<file path="src/rtl/channel_in_acc_tree.sv">
// Pipelined per-lane channel adder tree feeding a first/last-framed accumulator and output delay.
// Define CHANNEL_ACC_SAT_EN to saturate accumulator updates instead of wrapping.

module channel_in_acc_tree #(
  parameter int CHANNEL_IN_NUM = 8,
  parameter int PICTURE_NUM    = 4,
  parameter int WIDTH_IN       = 16,
  parameter int WIDTH_OUT      = 32,
  parameter int OUT_DELAY      = 4
) (
  input  logic                                         clk,
  input  logic                                         rst_n,
  input  logic                                         in_valid,
  input  logic                                         in_first,
  input  logic                                         in_last,
  input  logic [CHANNEL_IN_NUM*PICTURE_NUM*WIDTH_IN-1:0] data_in,
  output logic                                         out_valid,
  output logic [PICTURE_NUM*WIDTH_OUT-1:0]             data_out
);

  localparam int L  = $clog2(CHANNEL_IN_NUM);
  localparam int TW = WIDTH_IN + L;
  localparam int PW = PICTURE_NUM * WIDTH_OUT;

  // Bit offset of tree level s (1..L) inside the flattened tree register; level s is
  // (CHANNEL_IN_NUM >> s) * PICTURE_NUM elements of WIDTH_IN + s bits each.
  function automatic int lvl_off(input int s);
    int off = 0;
    for (int k = 1; k < s; k++) begin
      off += (CHANNEL_IN_NUM >> k) * PICTURE_NUM * (WIDTH_IN + k);
    end
    return off;
  endfunction

  localparam int TREE_BITS = lvl_off(L + 1);
  localparam int ROOT_OFF  = lvl_off(L);

  logic [TREE_BITS-1:0] tree_d, tree_q;
  logic [L:1]           vld_q, fst_q, lst_q;

  for (genvar s = 1; s <= L; s++) begin : g_stage
    localparam int N   = CHANNEL_IN_NUM >> s;
    localparam int SW  = WIDTH_IN + s;
    localparam int OFF = lvl_off(s);
    localparam int POF = lvl_off(s - 1);
    for (genvar i = 0; i < N; i++) begin : g_pair
      for (genvar p = 0; p < PICTURE_NUM; p++) begin : g_lane
        logic [SW-2:0] a, b;
        if (s == 1) begin : g_leaf
          assign a = data_in[((2*i)*PICTURE_NUM+p)*WIDTH_IN +: WIDTH_IN];
          assign b = data_in[((2*i+1)*PICTURE_NUM+p)*WIDTH_IN +: WIDTH_IN];
        end else begin : g_node
          assign a = tree_q[POF + ((2*i)*PICTURE_NUM+p)*(SW-1) +: SW-1];
          assign b = tree_q[POF + ((2*i+1)*PICTURE_NUM+p)*(SW-1) +: SW-1];
        end
        assign tree_d[OFF + (i*PICTURE_NUM+p)*SW +: SW] = {a[SW-2], a} + {b[SW-2], b};
      end
    end
  end

  always_ff @(posedge clk or negedge rst_n) begin
    if (!rst_n) begin
      tree_q <= '0;
      vld_q  <= '0;
      fst_q  <= '0;
      lst_q  <= '0;
    end else begin
      tree_q   <= tree_d;
      vld_q[1] <= in_valid;
      fst_q[1] <= in_first;
      lst_q[1] <= in_last;
      for (int k = 2; k <= L; k++) begin
        vld_q[k] <= vld_q[k-1];
        fst_q[k] <= fst_q[k-1];
        lst_q[k] <= lst_q[k-1];
      end
    end
  end

  // Accumulator stage: acc_q is the running sum, res_q captures it on the closing beat so the
  // output holds between results even while the next group accumulates.
  logic [PW-1:0] acc_d, acc_q, res_d, res_q;
  logic          beat_last, res_vld_q;

  assign beat_last = vld_q[L] & lst_q[L];

  for (genvar p = 0; p < PICTURE_NUM; p++) begin : g_acc
    logic signed [WIDTH_OUT-1:0] root_ext, cur, nxt;
    assign root_ext = WIDTH_OUT'($signed(tree_q[ROOT_OFF + p*TW +: TW]));
    // A first beat loads, which is the same as adding onto zero.
    assign cur = fst_q[L] ? '0 : $signed(acc_q[p*WIDTH_OUT +: WIDTH_OUT]);
`ifdef CHANNEL_ACC_SAT_EN
    logic signed [WIDTH_OUT:0] wide;
    assign wide = {cur[WIDTH_OUT-1], cur} + {root_ext[WIDTH_OUT-1], root_ext};
    always_comb begin
      nxt = wide[WIDTH_OUT-1:0];
      if (wide[WIDTH_OUT] != wide[WIDTH_OUT-1]) begin
        nxt = wide[WIDTH_OUT] ? {1'b1, {(WIDTH_OUT-1){1'b0}}} : {1'b0, {(WIDTH_OUT-1){1'b1}}};
      end
    end
`else
    assign nxt = cur + root_ext;
`endif
    assign acc_d[p*WIDTH_OUT +: WIDTH_OUT] = vld_q[L] ? nxt : acc_q[p*WIDTH_OUT +: WIDTH_OUT];
    assign res_d[p*WIDTH_OUT +: WIDTH_OUT] = beat_last ? nxt : res_q[p*WIDTH_OUT +: WIDTH_OUT];
  end

  always_ff @(posedge clk or negedge rst_n) begin
    if (!rst_n) begin
      acc_q     <= '0;
      res_q     <= '0;
      res_vld_q <= 1'b0;
    end else begin
      acc_q     <= acc_d;
      res_q     <= res_d;
      res_vld_q <= beat_last;
    end
  end

  if (OUT_DELAY == 0) begin : g_nodly
    assign data_out  = res_q;
    assign out_valid = res_vld_q;
  end else begin : g_dly
    logic [PW-1:0]        dly_q [OUT_DELAY];
    logic [OUT_DELAY-1:0] dv_q;

    always_ff @(posedge clk or negedge rst_n) begin
      if (!rst_n) begin
        for (int k = 0; k < OUT_DELAY; k++) dly_q[k] <= '0;
        dv_q <= '0;
      end else begin
        dly_q[0] <= res_q;
        dv_q[0]  <= res_vld_q;
        for (int k = 1; k < OUT_DELAY; k++) begin
          dly_q[k] <= dly_q[k-1];
          dv_q[k]  <= dv_q[k-1];
        end
      end
    end

    assign data_out  = dly_q[OUT_DELAY-1];
    assign out_valid = dv_q[OUT_DELAY-1];
  end

endmodule

</file>
<file path="config.mk">
export PLATFORM = ihp-sg13g2
export DESIGN_NAME = channel_in_acc_tree
export DESIGN_NICKNAME = d
export VERILOG_FILES = /design/src/rtl/channel_in_acc_tree.sv
export SDC_FILE = /design/constraint.sdc
export NUM_CORES = 2
export LEC_CHECK = 0
export ABC_AREA = 0
export BUFFER_PORTS_ARGS = -buffer_cell sg13g2_buf_2
export CORE_UTILIZATION = 55
export DETAILED_ROUTE_END_ITERATION = 12
export GPL_ROUTABILITY_DRIVEN = 0
export PLACE_DENSITY = 0.78
export REMOVE_ABC_BUFFERS = 1
export SYNTH_ARGS = -nofsm -noshare
export SYNTH_HDL_FRONTEND = slang
export SYNTH_SLANG_ARGS = --single-unit
</file>
<file path="constraint.sdc">
create_clock -name clk -period 6.6 [get_ports clk]
set_clock_uncertainty 0.1 [all_clocks]
set_input_delay 0.66 -clock clk [delete_from_list [all_inputs] [get_ports clk]]
set_output_delay 0.66 -clock clk [all_outputs]
set_load 0.03 [all_outputs]
</file>
Yosys cells after proc, flatten, opt, wreduce, memory -nomap -nowiden
Cells that the tools add are included.
{"block": "totals", "regBits": 1274, "word_cells": 49}
{"block": "op_classes", "addsub": 32, "n_mux": 4, "n_bitwise": 1}
{"op": "adder 16 x 16 -> 17 bit", "count": 16}
{"op": "adder 17 x 17 -> 18 bit", "count": 8}
{"op": "adder 32 x 19 -> 32 bit", "count": 4}
{"op": "two-way mux 32 bit", "count": 4}
{"op": "adder 18 x 18 -> 19 bit", "count": 4}
{"op": "AND 1 bit", "count": 1}

Logic depth before layout (Yosys ltp)
{"block": "depth", "word_depth": 2, "mapped_depth": 20, "mapped_depth_nobuf": 13}

Least setup slack after synthesis
No wires, ideal clock.
{"block": "synth_timing", "kind": "input port to flip-flop", "from": "input port data_in[18]", "to": "register tree_q[32]", "setup_time_ns": 0.126, "arrival_ns": 2.435, "slack_ns": 3.938, "cell_stages": 15, "n_path_buf": 2, "cell_sequence": "buf_1 > o21ai_1 > a221oi_1 > buf_2 > nor4_1 > or4_1 > a221oi_1 > o21ai_1 > a21o_1 > a21o_1 > a21oi_1 > a21o_1 > o21ai_1 > o21ai_1 > xnor2_1"}
{"block": "synth_between", "elab_chain_len": 1}
{"item": "start: declaration", "line": "16", "rtl": "input logic [CHANNEL_IN_NUM*PICTURE_NUM*WIDTH_IN-1:0] data_in,"}
{"item": "adder 16 x 16 -> 17 bit", "line": "56", "rtl": "assign tree_d[OFF + (i*PICTURE_NUM+p)*SW +: SW] = {a[SW-2], a} + {b[SW-2], b};"}
{"item": "net tree_d[32]", "line": "38", "rtl": "logic [TREE_BITS-1:0] tree_d, tree_q;"}
{"item": "end signal: assignment", "line": "68", "rtl": "tree_q <= tree_d;"}
{"item": "end: declaration", "line": "38"}
The timed path passes the listed nets, and every way through them passes these cells.
A chain may end at the register's enable or synchronous reset.

Worst setup path in the final report
{"block": "layout_timing", "from": "register fst_q[3] in the netlist's numbering", "to": "register res_q[63]"}
{"block": "layout_between", "elab_chain_len": 2}
{"item": "start: declaration", "line": "39", "rtl": "logic [L:1] vld_q, fst_q, lst_q;"}
{"item": "start signal: indexed assignment", "line": "74", "rtl": "fst_q[k] <= fst_q[k-1];"}
{"item": "two-way mux 32 bit", "line": "91", "rtl": "assign cur = fst_q[L] ? '0 : $signed(acc_q[p*WIDTH_OUT +: WIDTH_OUT]);"}
{"item": "adder 32 x 19 -> 32 bit", "line": "102", "rtl": "assign nxt = cur + root_ext;"}
{"item": "end signal: assignment", "line": "115", "rtl": "res_q <= res_d;"}
{"item": "end: declaration", "line": "82", "rtl": "logic [PW-1:0] acc_d, acc_q, res_d, res_q;"}
No other way between the ends.

==> out/metrics.yaml <==
status: "finished, violations left"
violations: "max-fanout violations"
areaGrowthSynthToFinish_pct: 8.17
die_x_um: 511
worst_path_largest_cell_delay_ns: 0.55
htreeDepth: 5
dr.pass1.iters: 5
synth.largest_area_cell: "dfrbpq_1"
final_max_slew_viol_count: 0
fmax_mhz: 262
crit_fanout: 8
die_y_um: 511
core_region_area_sq_um: 225000
setup_ws_ns: 2.78
clock_latency_ns: 0.42
regArea_sq_um: 62400
final_util_pct: 60.1
yosysUniqueCellTypes: 39
synthTopCellsByCount: "dfrbpq_1 (1274), buf_1 (917), xnor2_1 (815)"
tap_cells: 0
p_leak_uw: 6.60
path_clk_slew_ns: 0.02
ir_drop_mv: 9.89
clkSinkCount: 1274
slew_headroom_pct: 77.5
grt_pass1_vias: 49628
cts-buffers-inserted: 209
synth_cells: 7672
die-area_sq_um: 261000
finalSetupViolCount: 0
wl_per_cell_um: 27.0
seq_area_frac_synth_pct: 50.0
worst_r2r_path_depth: 16
post-dp-hpwl_mm: 168
hold_violations: 0
port_buffers: 645
worst_pin_slew_ns: 0.565
postRouteAntennaNets: 0
path_common_cell: "buf_1"
drc: 0
drv_cap: 0
initial_utilization_pct: 55.5
yosys_warnings: 1
routed-via-count: 50809
worstPathCellList: "buf_1 > buf_1 > buf_1 > buf_1 > buf_1 > o21ai_1 > a21o_1 > a221oi_1 > a21oi_1 > o21ai_1 > nand4_1 > a221oi_1 > nor2_2 > nor2_1 > mux2_1 > a221oi_1"
cpMaxStageDelayCell: "a221oi_1"
hold_class: "reg -> reg"
ys_top_cells_by_area: "dfrbpq_1 (50%), xnor2_1 (9.5%), buf_1 (5.3%)"
drt_iter0_markers: 3077
ys_ff_latch: 1274
start_kind: "flip-flop"
rows: 125
fillers: 10990
worst_ep_required_time_ns: 6.77
layout_min_cycle_time_ns: 3.82
synth.most_common_cell: "dfrbpq_1"
cts_resized: 0
cts_setup_buffers: 0
hold_buffers: 0
path_class: "reg -> reg"
antenna_found_initial: 1
cts_tree: "done"
grt_pass1_wl_mm: 331
dpl_worst_slack_ns: 2.78
grt_setup_unrepaired: "false"
avgSynthCellArea_sq_um: 16.3
cts_root_buf: "buf_16"
multi_input_area_sq_um: 52700
grt_max_degree: 17
fin_crit_sh_pct: 57.9
grt_overflow: 0
nets: 8424
power.density_nw_per_um2: 230
routed_wl_mm: 214
track_usage_pct: 10.2
syn_area_sq_um: 125000
via_per_inst: 6.43
synth_top_cell_area_share_pct: 50.0
clock_path_buffers: 4
crit_path_end_kind: "flip-flop"
layout-drive-gt1-share_pct: 11.3
min_path_cells: 0
pin_count: 646
ys.flop_type: "dfrbpq_1"
drv_fanout: 1
insertedDiodeCount: 0
arrival_ns: 4.00
routing by layer:
metal	global-route usage, %	vias to the layer above	wire (um)
Metal4	0.426	18	9970
Metal2	25.4	22817	112000
Metal3	15.8	1550	91800
Metal1	-	26424	-
Metal5	0.0758	-	501
critical path: cells and delay by family (launching register included):
family / cells / cell delay [ns]
AO/OA/AOI/OAI: 7 / 1.41
buffers and inverters: 5 / 1.05
AND/OR/NAND/NOR: 3 / 0.68
flip-flops: 1 / 0.25
multiplexers: 1 / 0.18
kinds of logic (layout without fill, tap and decap cells):
group           Yosys count  after routing  synth area share [%]
mux                      68             68                 0.992
simple gates           2412           2412                  16.4
buf+inv                1298           1532                  7.72
flops                  1274           1274                  50.0
xor+xnor               1088           1088                  12.7
compound gates         1532           1532                  12.2
sequential cells by signal (all words and copies together) (netlist names):
| signal | cells |
|---|---|
| fst_q | 3 |
| g_dly.dly_q | 384 |
| vld_q | 3 |
| data_out | 128 |
| acc_q | 128 |
| lst_q | 3 |
| tree_q | 492 |
| g_dly.dv_q | 4 |
| res_q | 128 |
| res_vld_q | 1 |
cell type report:
| type | instances | share of cell area, % |
|---|---|---|
| sequential | 1274 | 46.2 |
| multi-input combinational | 5100 | 39.1 |
| clock buffer | 210 | 7.06 |
| timing repair buffer | 1068 | 6.61 |
| inverter | 254 | 1.02 |
power breakdown:
group	total, uW	switching [uW]	internal (uW)
registers	16400	1440	14900
logic	7770	4410	3360
clock network	6860	2230	4630
final timing paths:
| path | from | slack, ns | endpoint |
|---|---|---|---|
| worst max register to register | fst_q[3]$_DFF_PN0_ | 2.78 | res_q[63]$_DFFE_PN0P_ |
| worst min register to register | g_dly.dly_q[403]$_DFF_PN0_ | 0.08 | g_dly.dly_q[275]$_DFF_PN0_ |
| worst min-delay path | g_dly.dly_q[403]$_DFF_PN0_ | 0.08 | g_dly.dly_q[275]$_DFF_PN0_ |
| worst max-delay path | fst_q[3]$_DFF_PN0_ | 2.78 | res_q[63]$_DFFE_PN0P_ |
| min in group asynchronous | rst_n | 0.45 | tree_q[137]$_DFF_PN0_ |
| max in group asynchronous | rst_n | 4.23 | data_out[126]$_DFF_PN0_ |
layout by cell type, fill, tap and decap left out, types with 154 or more instances in the layout:
cell type,instances
dfrbpq_1,1274
xnor2_1,815
o21ai_1,662
nand2_1,661
buf_2,645
nor2_1,609
a21oi_1,483
buf_1,423
xor2_1,273
inv_1,254
buf_16,210
nor3_1,185
nand3_1,181
and2_1,163
or2_1,154
stage by stage:
step	hold slack [ns]	std cells	power (uW)	setup TNS (ns)	cell area [sq um]
after floorplan	0.0836	6628	21700	-145.72	117000
after global placement	0.0837	7696	23800	0	125000
after detailed placement	0.0842	7696	24200	0	125000
after CTS	0.0623	7906	31100	0	135000
after global routing	0.0680	7906	32500	0	135000
final	0.0823	7906	31000	0	135000
(Power assumes the default switching activity.)
